`src/rtl/chess_pkg.sv`:
```
// Shared chess encodings: board geometry, piece codes, move status and executor states.
package chess_pkg;

  localparam int SQ_W = 6;
  localparam int PC_W = 5;

  localparam logic [PC_W-1:0] PC_EMPTY  = 5'd0;
  localparam logic [PC_W-1:0] WHITE_MAX = 5'd16;

  typedef enum logic [2:0] {
    ST_OK              = 3'd0,
    ST_ERR_EMPTY       = 3'd1,
    ST_ERR_SAME_SQ     = 3'd2,
    ST_ERR_OWN_CAPTURE = 3'd3,
    ST_ERR_WRONG_SIDE  = 3'd4
  } status_t;

  typedef enum logic [3:0] {
    S_IDLE,
    S_RD_SRC,
    S_WAIT_SRC,
    S_RD_DST,
    S_WAIT_DST,
    S_CHECK,
    S_WR_DST,
    S_WR_SRC,
    S_RESP
  } exec_state_t;

  // Codes above WHITE_MAX belong to black; callers pass the zero-extended piece code.
  function automatic logic is_black(input int unsigned code);
    return code > 32'(WHITE_MAX);
  endfunction

  function automatic logic is_occupied(input int unsigned code);
    return code != 32'(PC_EMPTY);
  endfunction

endpackage

```
`src/rtl/move_executor_if.sv`:
```
// Command, response and board-RAM signals of the move executor.
interface move_executor_if;

  logic                      cmd_valid;
  logic                      cmd_ready;
  logic [chess_pkg::SQ_W-1:0] cmd_src;
  logic [chess_pkg::SQ_W-1:0] cmd_dst;
  logic                      cmd_side;

  logic                      resp_valid;
  logic                      resp_ready;
  logic [2:0]                resp_status;
  logic [chess_pkg::PC_W-1:0] resp_piece;
  logic [chess_pkg::PC_W-1:0] resp_captured;

  logic                      mem_en;
  logic                      mem_rw;
  logic [chess_pkg::SQ_W-1:0] mem_adress;
  logic [chess_pkg::PC_W-1:0] mem_data_in;
  logic [chess_pkg::PC_W-1:0] mem_data_out;

  modport master (
    input  cmd_valid, cmd_src, cmd_dst, cmd_side, resp_ready, mem_data_out,
    output cmd_ready, resp_valid, resp_status, resp_piece, resp_captured,
           mem_en, mem_rw, mem_adress, mem_data_in
  );

  modport slave (
    output cmd_valid, cmd_src, cmd_dst, cmd_side, resp_ready, mem_data_out,
    input  cmd_ready, resp_valid, resp_status, resp_piece, resp_captured,
           mem_en, mem_rw, mem_adress, mem_data_in
  );

endinterface

```
`src/rtl/move_precheck.sv`:
```
// Combinational move sanity check: same square, empty source, wrong colour, own capture.
module move_precheck
  import chess_pkg::*;
(
  input  logic [SQ_W-1:0] src,
  input  logic [SQ_W-1:0] dst,
  input  logic            side,
  input  logic [PC_W-1:0] piece,
  input  logic [PC_W-1:0] captured,
  output status_t         status
);

  // First matching rule wins; the same-square test outranks occupancy.
  always_comb begin
    status = ST_OK;
    if (src == dst) begin
      status = ST_ERR_SAME_SQ;
    end else if (!is_occupied(32'(piece))) begin
      status = ST_ERR_EMPTY;
    end else if (is_black(32'(piece)) != side) begin
      status = ST_ERR_WRONG_SIDE;
    end else if (is_occupied(32'(captured)) && (is_black(32'(captured)) == side)) begin
      status = ST_ERR_OWN_CAPTURE;
    end
  end

endmodule

```
`src/rtl/move_executor.sv`:
```
// Executes one validated move on the board RAM: read src, read dst, check, write dst then clear src.
module move_executor
  import chess_pkg::*;
#(
  parameter int RD_LAT = 1
) (
  input  logic            clk,
  input  logic            reset,
  move_executor_if.master bus
);

  localparam logic [1:0] WAIT_INIT = 2'(RD_LAT - 1);

  exec_state_t     state_reg, state_next;
  logic [1:0]      wait_cnt_reg, wait_cnt_next;
  logic [SQ_W-1:0] src_reg, src_next, dst_reg, dst_next;
  logic            side_reg, side_next;
  logic [PC_W-1:0] piece_reg, piece_next, captured_reg, captured_next;
  status_t         status_reg, status_next, check_status;
  logic            cmd_ready_reg, cmd_ready_next;
  logic            resp_valid_reg, resp_valid_next;
  logic            mem_en_reg, mem_en_next, mem_rw_reg, mem_rw_next;
  logic [SQ_W-1:0] mem_adress_reg, mem_adress_next;
  logic [PC_W-1:0] mem_data_in_reg, mem_data_in_next;

  move_precheck u_precheck (
    .src      (src_reg),
    .dst      (dst_reg),
    .side     (side_reg),
    .piece    (piece_reg),
    .captured (captured_reg),
    .status   (check_status)
  );

  always_comb begin
    state_next       = state_reg;
    wait_cnt_next    = wait_cnt_reg;
    src_next         = src_reg;
    dst_next         = dst_reg;
    side_next        = side_reg;
    piece_next       = piece_reg;
    captured_next    = captured_reg;
    status_next      = status_reg;
    mem_en_next      = 1'b0;
    mem_rw_next      = 1'b0;
    mem_adress_next  = mem_adress_reg;
    mem_data_in_next = mem_data_in_reg;

    case (state_reg)
      S_IDLE: begin
        if (bus.cmd_valid) begin
          src_next   = bus.cmd_src;
          dst_next   = bus.cmd_dst;
          side_next  = bus.cmd_side;
          state_next = S_RD_SRC;
        end
      end
      S_RD_SRC: begin
        wait_cnt_next = WAIT_INIT;
        state_next    = S_WAIT_SRC;
      end
      S_WAIT_SRC: begin
        if (wait_cnt_reg == 2'd0) begin
          piece_next = bus.mem_data_out;
          state_next = S_RD_DST;
        end else begin
          wait_cnt_next = wait_cnt_reg - 2'd1;
        end
      end
      S_RD_DST: begin
        wait_cnt_next = WAIT_INIT;
        state_next    = S_WAIT_DST;
      end
      S_WAIT_DST: begin
        if (wait_cnt_reg == 2'd0) begin
          captured_next = bus.mem_data_out;
          state_next    = S_CHECK;
        end else begin
          wait_cnt_next = wait_cnt_reg - 2'd1;
        end
      end
      S_CHECK: begin
        status_next = check_status;
        state_next  = (check_status == ST_OK) ? S_WR_DST : S_RESP;
      end
      S_WR_DST: state_next = S_WR_SRC;
      S_WR_SRC: state_next = S_RESP;
      S_RESP: begin
        if (bus.resp_ready) begin
          state_next = S_IDLE;
        end
      end
      default: state_next = S_IDLE;
    endcase

    // Output flops are loaded with the value belonging to the state being entered.
    cmd_ready_next  = (state_next == S_IDLE);
    resp_valid_next = (state_next == S_RESP);
    case (state_next)
      S_RD_SRC: begin
        mem_en_next     = 1'b1;
        mem_adress_next = src_next;
      end
      S_RD_DST: begin
        mem_en_next     = 1'b1;
        mem_adress_next = dst_reg;
      end
      S_WR_DST: begin
        mem_en_next      = 1'b1;
        mem_rw_next      = 1'b1;
        mem_adress_next  = dst_reg;
        mem_data_in_next = piece_reg;
      end
      S_WR_SRC: begin
        mem_en_next      = 1'b1;
        mem_rw_next      = 1'b1;
        mem_adress_next  = src_reg;
        mem_data_in_next = PC_EMPTY;
      end
      default: ;
    endcase
  end

  always_ff @(posedge clk) begin
    if (reset) begin
      state_reg       <= S_IDLE;
      wait_cnt_reg    <= 2'd0;
      src_reg         <= '0;
      dst_reg         <= '0;
      side_reg        <= 1'b0;
      piece_reg       <= '0;
      captured_reg    <= '0;
      status_reg      <= ST_OK;
      cmd_ready_reg   <= 1'b1;
      resp_valid_reg  <= 1'b0;
      mem_en_reg      <= 1'b0;
      mem_rw_reg      <= 1'b0;
      mem_adress_reg  <= '0;
      mem_data_in_reg <= '0;
    end else begin
      state_reg       <= state_next;
      wait_cnt_reg    <= wait_cnt_next;
      src_reg         <= src_next;
      dst_reg         <= dst_next;
      side_reg        <= side_next;
      piece_reg       <= piece_next;
      captured_reg    <= captured_next;
      status_reg      <= status_next;
      cmd_ready_reg   <= cmd_ready_next;
      resp_valid_reg  <= resp_valid_next;
      mem_en_reg      <= mem_en_next;
      mem_rw_reg      <= mem_rw_next;
      mem_adress_reg  <= mem_adress_next;
      mem_data_in_reg <= mem_data_in_next;
    end
  end

  assign bus.cmd_ready     = cmd_ready_reg;
  assign bus.resp_valid    = resp_valid_reg;
  assign bus.resp_status   = status_reg;
  assign bus.resp_piece    = piece_reg;
  assign bus.resp_captured = captured_reg;
  assign bus.mem_en        = mem_en_reg;
  assign bus.mem_rw        = mem_rw_reg;
  assign bus.mem_adress    = mem_adress_reg;
  assign bus.mem_data_in   = mem_data_in_reg;

endmodule

```
`src/flat_wrapper.sv`:
```
// flat-port wrapper written by rule: the top's interface ports become plain ports
module move_executor_flat import chess_pkg::*;
#(
  parameter int RD_LAT = 1
)
  (clk, reset, bus_cmd_valid, bus_cmd_src, bus_cmd_dst, bus_cmd_side, bus_resp_ready, bus_mem_data_out, bus_cmd_ready, bus_resp_valid, bus_resp_status, bus_resp_piece, bus_resp_captured, bus_mem_en, bus_mem_rw, bus_mem_adress, bus_mem_data_in);
  move_executor_if bus_i ();
  input  logic clk;
  input  logic reset;
  input wire logic [$bits(bus_i.cmd_valid)-1:0] bus_cmd_valid;
  input wire logic [$bits(bus_i.cmd_src)-1:0] bus_cmd_src;
  input wire logic [$bits(bus_i.cmd_dst)-1:0] bus_cmd_dst;
  input wire logic [$bits(bus_i.cmd_side)-1:0] bus_cmd_side;
  input wire logic [$bits(bus_i.resp_ready)-1:0] bus_resp_ready;
  input wire logic [$bits(bus_i.mem_data_out)-1:0] bus_mem_data_out;
  output wire logic [$bits(bus_i.cmd_ready)-1:0] bus_cmd_ready;
  output wire logic [$bits(bus_i.resp_valid)-1:0] bus_resp_valid;
  output wire logic [$bits(bus_i.resp_status)-1:0] bus_resp_status;
  output wire logic [$bits(bus_i.resp_piece)-1:0] bus_resp_piece;
  output wire logic [$bits(bus_i.resp_captured)-1:0] bus_resp_captured;
  output wire logic [$bits(bus_i.mem_en)-1:0] bus_mem_en;
  output wire logic [$bits(bus_i.mem_rw)-1:0] bus_mem_rw;
  output wire logic [$bits(bus_i.mem_adress)-1:0] bus_mem_adress;
  output wire logic [$bits(bus_i.mem_data_in)-1:0] bus_mem_data_in;
  assign bus_i.cmd_valid = bus_cmd_valid;
  assign bus_i.cmd_src = bus_cmd_src;
  assign bus_i.cmd_dst = bus_cmd_dst;
  assign bus_i.cmd_side = bus_cmd_side;
  assign bus_i.resp_ready = bus_resp_ready;
  assign bus_i.mem_data_out = bus_mem_data_out;
  assign bus_cmd_ready = bus_i.cmd_ready;
  assign bus_resp_valid = bus_i.resp_valid;
  assign bus_resp_status = bus_i.resp_status;
  assign bus_resp_piece = bus_i.resp_piece;
  assign bus_resp_captured = bus_i.resp_captured;
  assign bus_mem_en = bus_i.mem_en;
  assign bus_mem_rw = bus_i.mem_rw;
  assign bus_mem_adress = bus_i.mem_adress;
  assign bus_mem_data_in = bus_i.mem_data_in;
  move_executor #(.RD_LAT(RD_LAT)) u_core (.clk(clk), .reset(reset), .bus(bus_i));
endmodule
```
`config.mk`:
```
export PLATFORM = ihp-sg13g2
export DESIGN_NAME = move_executor_flat
export DESIGN_NICKNAME = d
export VERILOG_FILES = /design/src/rtl/chess_pkg.sv /design/src/rtl/move_executor_if.sv /design/src/rtl/move_precheck.sv /design/src/rtl/move_executor.sv /design/src/flat_wrapper.sv
export SDC_FILE = /design/constraint.sdc
export NUM_CORES = 1
export LEC_CHECK = 0
export BUFFER_PORTS_ARGS = -buffer_cell sg13g2_buf_4
export CAP_MARGIN = 20
export CORE_MARGIN = 25
export CORE_UTILIZATION = 60
export CTS_CLUSTER_DIAMETER = 120
export CTS_CLUSTER_SIZE = 7
export DETAILED_ROUTE_END_ITERATION = 10
export GPL_TIMING_DRIVEN = 0
export HOLD_SLACK_MARGIN = 0.05
export PLACE_DENSITY = 0.92
export SYNTH_ARGS = -nofsm -noshare
export SYNTH_HDL_FRONTEND = slang
export SYNTH_SLANG_ARGS = --single-unit
```
`constraint.sdc`:
```
create_clock -name clk -period 3.4 [get_ports clk]
set_clock_uncertainty 0.1 [all_clocks]
set_input_delay 0.17 -clock clk [delete_from_list [all_inputs] [get_ports clk]]
set_output_delay 0.17 -clock clk [all_outputs]
set_load 0.02 [all_outputs]
```
==> results of run 1 <==
cells in the mapped netlist, types with 5 or more instances:
library cell	instances	area share
dfrbpq_1	46	0.51
nand2_1	45	0.074
a21oi_1	31	0.064
mux2_1	21	0.086
nor2_1	14	0.023
nor2b_1	13	0.027
buf_1	11	0.018
nand2b_1	10	0.021
and2_1	8	0.016
xor2_1	7	0.023
a21o_1	6	0.017
a22oi_1	5	0.012
layout make-up:
cell class | count | area [sq um]
flip-flops and latches | 46 | 2250
multi-input cells | 193 | 1990
fillers | 254 | 1130
repair buffers | 79 | 1090
tie cells | 46 | 334
plain buffers | 17 | 160
clock buffers | 9 | 131
inverters | 3 | 16.3
clock inverters | 2 | 10.9
power breakdown:
group / switching, uW / internal (uW)
Clock: 117 / 99.0
Sequential: 21.7 / 783
Combinational: 123 / 120
Total: 262 / 1000
per-layer routing:
layer	GRT usage	up-vias
Metal4	0.00254	5
Metal2	0.216	993
Metal5	0	-
Metal3	0.105	109
Metal1	-	1146
how the worst max path moves through the flow:
stage | from | endpoint | slack [ns] | depth (start not counted)
floorplan | u_core.bus.resp_piece[0] | u_core.bus.mem_data_in[0] | 2.01 | 7
global placement | u_core.bus.resp_piece[1] | u_core.bus.mem_data_in[0] | 1.92 | 7
detailed placement | u_core.state_reg[0] | u_core.bus.mem_adress[4] | 1.82 | 10
CTS | u_core.state_reg[1] | u_core.bus.resp_piece[0] | 1.79 | 8
global route | u_core.state_reg[0] | u_core.bus.mem_adress[4] | 1.65 | 10
finish | u_core.bus.resp_valid | u_core.bus.mem_data_in[0] | 1.76 | 8
critical path, delay by kind of cell, from the launching register on:
kind	cells	cell delay, ns
simple gates	4	0.59
flops	1	0.21
compound gates	1	0.21
mux	1	0.17
buf+inv	2	0.24
stage by stage:
| stage | power, uW | area, sq um | instances | hold WS, ns |
|---|---|---|---|---|
| 6_report | 1260 | 5980 | 395 | 0.0807 |
| 2_1_floorplan | 957 | 4750 | 305 | 0.176 |
| 3_5_place_dp | 1040 | 5540 | 366 | 0.202 |
| 3_3_place_gp | 1020 | 5450 | 353 | 0.206 |
| 4_1_cts | 1260 | 5980 | 395 | 0.0667 |
| 5_1_grt | 1320 | 5980 | 395 | 0.0581 |
cell families after synthesis:
| logic type | after synthesis |
|---|---|
| other | 1 |
| XOR/XNOR | 9 |
| AND/OR/NAND/NOR | 112 |
| flip-flops | 46 |
| AO/OA/AOI/OAI | 51 |
| buffers and inverters | 20 |
| multiplexers | 21 |
timing repair:
item,CTS,global route
hold buffers,18,0
resized for setup,0,0
hold endpoints to repair,18,0
==> results by group, run 1 <==
Route
  – Metal4 wire len: 624 um
  – Metal2 wire length: between 5000 and 6000 um
  – Via/cell ratio: between 5 and 6
  – Drt pass-1 iters: 4
  – Routed WL: roughly 10,000 um
  – Top routing layer in use: Metal5
  – Wire length per cell: about 25 um
  – Iter 0 DRT Violations: 155
  – Vias: 2,253
  – ANT nets after route: 0
  – DRC viols: 0
  – DR WL Metal3: roughly 3800 um

Synth
  – Synth Cell Area: 0.00443 sq mm
  – Distinct cell type count after synthesis: 31
  – Post-synthesis compound-gate area fraction: 0.118
  – Post-synthesis simple-gate area fraction: 0.216
  – XOR/XNOR Fraction of Synth Area: 0.0295
  – Mux contribution to synthesized area: 0.0861
  – Syn Area/Cell: ~17 sq um
  – Yosys Warn Count: 1
  – Seq/Total Area, Yosys: 0.509
  – Yosys reg bits: 46
  – Ys flop type: dfrbpq_1
  – Cells after synthesis: 260
  – Main combinational cell family by area after synthesis: simple AND/OR/NAND/NOR gates

Timing
  – Slew headroom: 0.844
  – Worst Tran Pin Value: around 0.39 ns
  – Final worst slack: ~1.8 ns
  – Period utilization: 0.483
  – Final hold violations: 0
  – Setup TNS: 0 ns
  – Fmax: just over 600 MHz
  – Pins over their fanout limit: 0
  – RSZ-0062 raised after global routing: false
  – Fin crit period: roughly 1.6 ns
  – # setup viols final: 0
  – Final Slew Violations: 0

Power and ir drop
  – Power density cells: ~210 mW/mm^2
  – VDD IR-drop max: between 3 and 4 mV
  – Leakage: between 0.1 and 0.15 uW

Min path
  – Hold path depth: 4
  – Hold Crit Endpoint: u_core.bus.resp_valid
  – Worst Hold Launch: bus_resp_ready
  – Hold WC Path Type: input pin to flop

CTS
  – CTS buffer count: 9
  – Clk slew on worst S/H paths: 0.04 ns
  – Clk root buf: buf_4
  – Post-CTS setup buffers: 0
  – TritonCTS clock tree: done
  – Maximum clock path buffer count: 2
  – H-tree Lvls: 3
  – Clock latency on the worst-skew pair: about 0.24 ns
  – # clock sinks: 46

Die
  – Tap Count: 0
  – Core ar.: roughly 0.0071 sq mm
  – Std-Cell Rows: 22
  – Chip height: about 140 um
  – Initial Utilization: 0.623
  – Die width: between 100 and 150 um
  – Die footprint: 0.0185 sq mm
  – I/O pin cnt: 50

Global route
  – Global-route usage over all layers: 0.0774
  – Initial antenna violation count: 0
  – Grt total ovfl: 0
  – First-pass GRT wire length: around 15,000 um
  – Largest net degree at the start of global routing: 9
  – Vias in the first global route: around 2,200

Placement
  – GP Congestion: around 0.51
  – Port Buffers: between 40 and 50
  – Pre-CTS WS: between 1.5 and 2 ns
  – Final HPWL DP: between 7000 and 8000 um

Finish
  – Most frequent cells in the layout: buf_4 (59), dfrbpq_1 (46), tiehi (46)
  – Nets: 417
  – Layout area overhead: 35.1%
  – Layout cell share with drive strength beyond 1: 0.172
  – Commonest non-fill, non-tap cell in the layout: buf_4
  – N_diodes: 0
  – Core Util, Final: 0.841

Setup path
  – CP Capture Type: flop
  – Crit path arrival time: around 1.7 ns
  – FF-to-FF Start: u_core.bus.resp_valid
  – Required @ worst endpoint: around 3.4 ns
  – CP dominant cell by count: and2_1
  – R2R Path End: u_core.bus.mem_data_in[0]
  – Largest stage delay, worst path: roughly 0.24 ns
  – Slowest-stage cell, CP: nand3_1
  – Register-to-Register Path Depth: 8
  – Crit path launch type: flop
  – Setup CP Type: flop to flop
  – Crit-path max FO: 8
  – R2R Setup Slk: 1.76 ns
  – Cell Chain, Critical Path: buf_1 > nor2b_2 > nand3_1 > a21oi_2 > and2_1 > buf_8 > mux2_1 > and2_1

Flow run
  – Max Cap Viol: 0

Run status
  – Status: finished clean
No activity file was read; power rests on OpenSTA's default activity.
==> inputs of run 2 (changes only) <==
--- a/config.mk
+++ b/config.mk
@@ -5,16 +5,17 @@
 export SDC_FILE = /design/constraint.sdc
 export NUM_CORES = 1
 export LEC_CHECK = 0
+export ABC_AREA = 1
 export BUFFER_PORTS_ARGS = -buffer_cell sg13g2_buf_4
 export CAP_MARGIN = 20
 export CORE_MARGIN = 25
-export CORE_UTILIZATION = 60
+export CORE_UTILIZATION = 50
 export CTS_CLUSTER_DIAMETER = 120
 export CTS_CLUSTER_SIZE = 7
 export DETAILED_ROUTE_END_ITERATION = 10
 export GPL_TIMING_DRIVEN = 0
 export HOLD_SLACK_MARGIN = 0.05
-export PLACE_DENSITY = 0.92
+export PLACE_DENSITY = 0.83
 export SYNTH_ARGS = -nofsm -noshare
 export SYNTH_HDL_FRONTEND = slang
 export SYNTH_SLANG_ARGS = --single-unit
==> constraint.sdc (replaced) <==
create_clock -name clk -period 1.45 [get_ports clk]
set_clock_uncertainty 0.1 [all_clocks]
set_input_delay 0.0725 -clock clk [delete_from_list [all_inputs] [get_ports clk]]
set_output_delay 0.0725 -clock clk [all_outputs]
set_load 0.02 [all_outputs]
==> results by group, run 2 <==
Global route
  – Grt total ovfl: 0 (unchanged)
  – Initial antenna violation count: 0 (unchanged)
  – First-pass GRT wire length: 14,000 um (-8.5%)
  – Vias in the first global route: 2,239 (+1.4%)
  – Largest net degree at the start of global routing: 9 (unchanged)
  – Global-route usage over all layers: 0.0629 (-0.0146)

Power and ir drop
  – Comb pwr share: 0.275 (+0.083)
  – Total power: 3520 uW (+180%)
  – Internal power: 2650 uW (+160%)
  – Switching Share: 0.247 (+0.0399)
  – Clk pwr share: 0.143 (-0.028)
  – VDD IR-drop max: 10.1 mV (+180%)
  – Leakage: 0.164 uW (+39%)
  – Switch Pwr: 870 uW (+230%)
  – Seq pwr share: 0.582 (-0.055)
  – Power density cells: 572 mW/mm^2 (+170%)

Finish
  – Fillers: 317 (+25%)
  – Most frequent cells in the layout: buf_4 (62), tiehi (46), inv_1 (40)
  – N_diodes: 0 (unchanged)
  – Commonest non-fill, non-tap cell in the layout: buf_4
  – Layout area overhead: 46.0%
  – Finished Cell Area: 0.00616 sq mm (+3.0%)
  – Core Util, Final: 0.777 (-0.0645)
  – Layout cell share with drive strength beyond 1: 0.260 (+0.0874)
  – Nets: 465 (+12%)

Synth
  – Synth top area share: 0.534 (+0.0247)
  – Distinct cell type count after synthesis: 25 (-19%)
  – Syn Area/Cell: 15.0 sq um (-12%)
  – Seq/Total Area, Yosys: 0.534 (+0.0247)
  – Yosys Warn Count: 1 (unchanged)
  – Top area cells in the synthesized netlist: dfrbpq_1 (53%), a21oi_1 (7.1%), o21ai_1 (6.9%), nand2_1 (6.0%), inv_1 (5.0%)
  – Largest area contributor in the netlist: dfrbpq_1
  – Ys flop type: dfrbpq_1
  – Synth top cells by count: dfrbpq_1 (46), inv_1 (39), nand2_1 (35), a21oi_1 (33), o21ai_1 (32)
  – Cells after synthesis: 282 (+8.5%)
  – Yosys reg bits: 46 (unchanged)
  – Synth Cell Area: 0.00422 sq mm (-4.6%)
  – Most common cell in the synthesized netlist: dfrbpq_1

Timing
  – WHS: 0.183 ns (+0.103 ns)
  – RSZ-0062 raised after global routing: true
  – Pins over their fanout limit: 0 (unchanged)
  – Period utilization: 0.997 (+0.514)
  – Final hold violations: 0 (unchanged)
  – Final Slew Violations: 0 (unchanged)
  – Fmax: 692 MHz (+14%)
  – Worst Tran Pin Value: 0.224 ns (-0.167 ns)
  – Slew headroom: 0.911 (+0.0665)
  – Fin crit period: 1.45 ns (-0.198 ns)
  – # setup viols final: 0 (unchanged)
  – Setup TNS: 0 ns (unchanged)

CTS
  – H-tree Lvls: 3 (unchanged)
  – Clock latency on the worst-skew pair: 0.23 ns (about the same)
  – # clock sinks: 46 (unchanged)
  – Clk slew on worst S/H paths: 0.05 ns (about the same)
  – Clk root buf: buf_4
  – CTS buffer count: 9 (unchanged)
  – Maximum clock path buffer count: 2 (unchanged)
  – TritonCTS clock tree: done

Route
  – Routed WL: 9440 um (-5.7%)
  – Vias: 2,317 (+2.8%)
  – Drt pass-1 iters: 4 (unchanged)
  – Via/cell ratio: 5.23 (-8.3%)
  – DRC viols: 0 (unchanged)
  – Wire length per cell: 21.3 um (-16%)
  – Iter 0 DRT Violations: 213 (+37%)
  – ANT nets after route: 0 (unchanged)

Setup path
  – Largest stage delay, worst path: 0.21 ns (-0.03 ns)
  – Setup CP Type: flop to flop
  – Worst path bufs/invs: 4 (+2)
  – Crit path launch type: flop
  – Crit-path max FO: 8 (unchanged)
  – Crit path arrival time: 1.46 ns (-0.20 ns)
  – CP top delay family: simple AND/OR/NAND/NOR gates
  – Cell Chain, Critical Path: nor2_2 > nand3_1 > buf_2 > buf_4 > buf_2 > buf_4 > o21ai_1 > nand2b_1 > nand2_1 > nor2_1 > nor2b_1
  – Required @ worst endpoint: 1.46 ns (-1.95 ns)
  – CP Capture Type: flop
  – Slowest-stage cell, CP: dfrbpq_2

Die
  – Initial Utilization: 0.532 (-0.0906)
  – Std-Cell Rows: 23 (+4.5%)
  – Tap Count: 0 (unchanged)
  – I/O pin cnt: 50 (unchanged)
  – Chip height: 142 um (+4.4%)
  – Die footprint: 0.0201 sq mm (+9.0%)
  – Core ar.: 0.00793 sq mm (+12%)
  – Die width: 142 um (+4.4%)

Flow run
  – Max Cap Viol: 0 (unchanged)

Placement
  – Final HPWL DP: 6750 um (-9.8%)
  – GP Congestion: 0.512 (+1.1%)
  – Port Buffers: 48 (unchanged)
  – Post-placement cell area: 0.00532 sq mm (-4.1%)

Min path
  – Hold WC Path Type: input pin to flop

Run status
  – Status: finished clean
run 2: repair_timing:
item                                   4_1_cts  5_1_grt
endpoints found under the hold margin       28        0
hold buffers                                20        0
setup endpoints to repair                   21       21
setup buffers                                8       19
gates resized for setup                     16       29
pin swaps                                    5       18
run 2: power by group through the flow:
stage | clock network [uW] | logic, uW | registers [uW]
after floorplan | 0 | 454 | 2090
after global placement | 0 | 731 | 2060
after detailed placement | 0 | 762 | 2060
after CTS | 523 | 847 | 2040
after global routing | 579 | 1070 | 2060
final | 503 | 970 | 2050
run 2: layout make-up:
| type | instances | area, sq um | share of cell area |
|---|---|---|---|
| timing repair buffer | 105 | 1380 | 0.224 |
| multi-input combinational | 185 | 1700 | 0.277 |
| buffer | 10 | 99.8 | 0.0162 |
| clock buffer | 9 | 131 | 0.0212 |
| clock inverter | 2 | 10.9 | 0.00177 |
| inverter | 40 | 221 | 0.0359 |
| tie | 46 | 334 | 0.0542 |
| sequential | 46 | 2280 | 0.370 |
run 2: worst reg2reg max path, stage delays in order, from the launching register on:
cell and delay [ns]:
dfrbpq_2 0.21, nor2_2 0.08, nand3_1 0.10, buf_2 0.10, buf_4 0.09, buf_2 0.10
buf_4 0.10, o21ai_1 0.15, nand2b_1 0.12, nand2_1 0.07, nor2_1 0.08, nor2b_1 0.05
run 2: stage by stage:
step	std cells	setup WS (ns)
after floorplan	327	0.178
after global placement	375	0.0478
after detailed placement	385	-0.177
after CTS	424	-0.00753
after global routing	443	-0.0937
final	443	0.00423
run 2: cell families after synthesis:
logic type	count (synthesis)	share of synthesized area
flip-flops	46	0.534
buffers and inverters	50	0.0757
XOR/XNOR	7	0.0241
other	1	0.00172
AO/OA/AOI/OAI	66	0.143
AND/OR/NAND/NOR	112	0.221
run 2: layer usage:
metal,up-vias,share of wire,routed length [um],global-route usage
Metal1,1217,-,-,-
Metal2,1009,0.57,5350,0.172
Metal3,89,0.39,3640,0.0889
Metal4,2,0.046,432,0
Metal5,-,0.00053,5,0
run 2: path summary, 6_finish.rpt:
| check | startpoint | endpoint | slack [ns] | cells after the start |
|---|---|---|---|---|
| setup / recovery | u_core.state_reg[1] | u_core.bus.mem_adress[5] | 0.004 | 11 |
| hold / removal | bus_cmd_valid | u_core.src_reg[3] | 0.18 | 6 |
| setup reg to reg | u_core.state_reg[1] | u_core.bus.mem_adress[5] | 0.004 | 11 |
| hold reg to reg | u_core.bus.mem_data_in[0] | u_core.bus.mem_data_in[0] | 0.19 | 2 |
==> inputs of run 3 (changes only) <==
--- a/config.mk
+++ b/config.mk
@@ -8,14 +8,16 @@
 export ABC_AREA = 1
 export BUFFER_PORTS_ARGS = -buffer_cell sg13g2_buf_4
 export CAP_MARGIN = 20
+export CELL_PAD_IN_SITES_DETAIL_PLACEMENT = 0
+export CELL_PAD_IN_SITES_GLOBAL_PLACEMENT = 1
 export CORE_MARGIN = 25
-export CORE_UTILIZATION = 50
+export CORE_UTILIZATION = 35
 export CTS_CLUSTER_DIAMETER = 120
 export CTS_CLUSTER_SIZE = 7
 export DETAILED_ROUTE_END_ITERATION = 10
 export GPL_TIMING_DRIVEN = 0
 export HOLD_SLACK_MARGIN = 0.05
-export PLACE_DENSITY = 0.83
+export PLACE_DENSITY = 0.76
 export SYNTH_ARGS = -nofsm -noshare
 export SYNTH_HDL_FRONTEND = slang
 export SYNTH_SLANG_ARGS = --single-unit
==> results by group, run 3 (synthesized netlist as in run 2, its figures left out) <==
Run status
  – Status: finished clean

Route
  – Iter 0 DRT Violations: 123 (-42%)
  – Via/cell ratio: 4.87 (-6.9%)
  – Wire length per cell: 20.7 um (-3.0%)
  – Routed WL: 8920 um (-5.4%)
  – Vias: 2,104 (-9.2%)
  – DR WL Metal3: 3880 um (+6.4%)
  – ANT nets after route: 0 (unchanged)
  – Metal2 wire length: 4950 um (-7.6%)
  – Drt pass-1 iters: 4 (unchanged)
  – DRC viols: 0 (unchanged)
  – Metal4 wire len: 99 um (-77%)

Flow run
  – Max Cap Viol: 0 (unchanged)

Timing
  – Final hold violations: 0 (unchanged)
  – Setup TNS: 0 ns (unchanged)
  – WHS: 0.118 ns (-0.0657 ns)
  – Final Slew Violations: 0 (unchanged)
  – RSZ-0062 raised after global routing: true
  – Pins over their fanout limit: 0 (unchanged)
  – Period utilization: 0.964 (-0.0331)
  – Fin crit period: 1.40 ns (-0.0480 ns)
  – Fmax: 715 MHz (+3.4%)
  – # setup viols final: 0 (unchanged)
  – Worst Tran Pin Value: 0.241 ns (+0.0170 ns)
  – Slew headroom: 0.904 (-0.00679)

Power and ir drop
  – Total power: 3480 uW (-1.1%)
  – Leakage: 0.375 uW (+130%)
  – VDD IR-drop max: 6.11 mV (-39%)
  – Power density cells: 572 mW/mm^2 (about the same)

Setup path
  – Crit path launch type: flop
  – Slowest-stage cell, CP: dfrbpq_2
  – CP dominant cell by count: nand2_2
  – Largest stage delay, worst path: 0.20 ns (about the same)
  – FF-to-FF Start: u_core.bus.resp_piece[3]
  – Crit-path max FO: 7 (-1)
  – Crit. Startpoint: u_core.bus.resp_piece[3]
  – CP Capture Type: flop
  – Setup CP Type: flop to flop
  – Register-to-Register Path Depth: 15 (+4)
  – Cell Chain, Critical Path: nor2_2 > nand2_2 > nand2_1 > nand2_2 > nand2_2 > inv_1 > nor2_2 > nand3_1 > buf_8 > buf_16 > nand3_1 > buf_4 > nor2b_1 > nor2_1 > nor2b_1
  – R2R Path End: u_core.bus.mem_adress[5]
  – R2R Setup Slk: 0.05 ns (+0.05 ns)
  – Crit path capture: u_core.bus.mem_adress[5]
  – Crit path arrival time: 1.42 ns (-0.04 ns)
  – Required @ worst endpoint: 1.47 ns (about the same)

CTS
  – H-tree Lvls: 3 (unchanged)
  – Clk root buf: buf_4
  – # clock sinks: 46 (unchanged)
  – TritonCTS clock tree: done
  – Clock latency on the worst-skew pair: 0.23 ns (about the same)
  – Maximum clock path buffer count: 2 (unchanged)
  – Clk slew on worst S/H paths: 0.05 ns (about the same)
  – CTS buffer count: 9 (unchanged)

Placement
  – GP Congestion: 0.498 (-2.8%)
  – Final HPWL DP: 6880 um (+1.9%)
  – Post-placement cell area: 0.00532 sq mm (unchanged)
  – Port Buffers: 48 (unchanged)

Global route
  – Grt total ovfl: 0 (unchanged)
  – Initial antenna violation count: 0 (unchanged)
  – Vias in the first global route: 2,164 (-3.3%)
  – First-pass GRT wire length: 13,700 um (-1.7%)
  – Largest net degree at the start of global routing: 9 (unchanged)
  – Global-route usage over all layers: 0.0484 (-0.0145)

Die
  – Die footprint: 0.0255 sq mm (+27%)
  – Initial Utilization: 0.366 (-0.166)
  – Std-Cell Rows: 28 (+22%)
  – Die width: 160 um (+13%)
  – Tap Count: 0 (unchanged)
  – I/O pin cnt: 50 (unchanged)
  – Core ar.: 0.0115 sq mm (+45%)
  – Chip height: 160 um (+13%)

Finish
  – Core Util, Final: 0.528 (-0.249)
  – Nets: 454 (-2.4%)
  – Most frequent cells in the layout: buf_4 (62), tiehi (46), inv_1 (41)
  – Commonest non-fill, non-tap cell in the layout: buf_4
  – Finished Cell Area: 0.00609 sq mm (-1.1%)
  – Layout cell share with drive strength beyond 1: 0.264 (+0.00430)
  – Layout area overhead: 44.4%
  – N_diodes: 0 (unchanged)

Min path
  – Hold WC Path Type: input pin to flop
[run 3: cell count changes in the layout (fill, tap and decap cells not counted), sizes merged]
cell	delta
buf	-11
[run 3: cell type report]
cell class	instances	area (sq um)
clock inverter	2	10.9
fill	679	5440
clock buffer	9	131
timing repair buffer	94	1300
sequential	46	2270
multi-input combinational	185	1730
buffer	10	99.8
tie	46	334
inverter	40	220
[run 3: how the worst min path moves through the flow]
stage	from	to	slack, ns	cells after the start
after CTS	bus_cmd_valid	u_core.src_reg[3]	0.11	5
after global placement	u_core.bus.mem_data_in[3]	u_core.bus.mem_data_in[3]	0.18	2
after global routing	bus_cmd_valid	u_core.src_reg[3]	0.12	5
after detailed placement	u_core.bus.mem_data_in[3]	u_core.bus.mem_data_in[3]	0.18	2
after floorplan	bus_mem_data_out[0]	u_core.bus.resp_captured[0]	0.11	2
final	bus_cmd_valid	u_core.src_reg[3]	0.12	5
[run 3: through the flow]
stage          instances  worst slack (ns)
3_3_place_gp         375           0.00654
5_1_grt              432           -0.0581
4_1_cts              421          0.000944
2_1_floorplan        327             0.178
3_5_place_dp         385            -0.214
6_report             432            0.0522
[run 3: timing repair]
item                                    4_1_cts  5_1_grt
hold buffers                                 20        0
pin swaps                                     4       13
endpoints found under the hold margin        28        0
endpoints found under the setup margin       21       26
gates resized for setup                      11       35
setup buffers                                 5       11
[run 3: power by group]
group / switching, uW / internal (uW) / total (uW)
clock: 285 / 233 / 518
combinational: 490 / 427 / 917
sequential: 86.9 / 1960 / 2050
total: 861 / 2620 / 3480
[run 3: worst max-delay path, delay by kind of cell (launching register included)]
family                 cells  cell delay [ns]
AND/OR/NAND/NOR           11             0.63
buffers and inverters      4             0.34
flip-flops                 1             0.20
[run 3: routing by layer]
metal   vias to the layer above  track usage  part of all wire
Metal3                       14       0.0759              0.43
Metal5                        -            0                 0
Metal4                        0            0             0.011
Metal1                     1191            -                 -
Metal2                      899        0.123              0.55
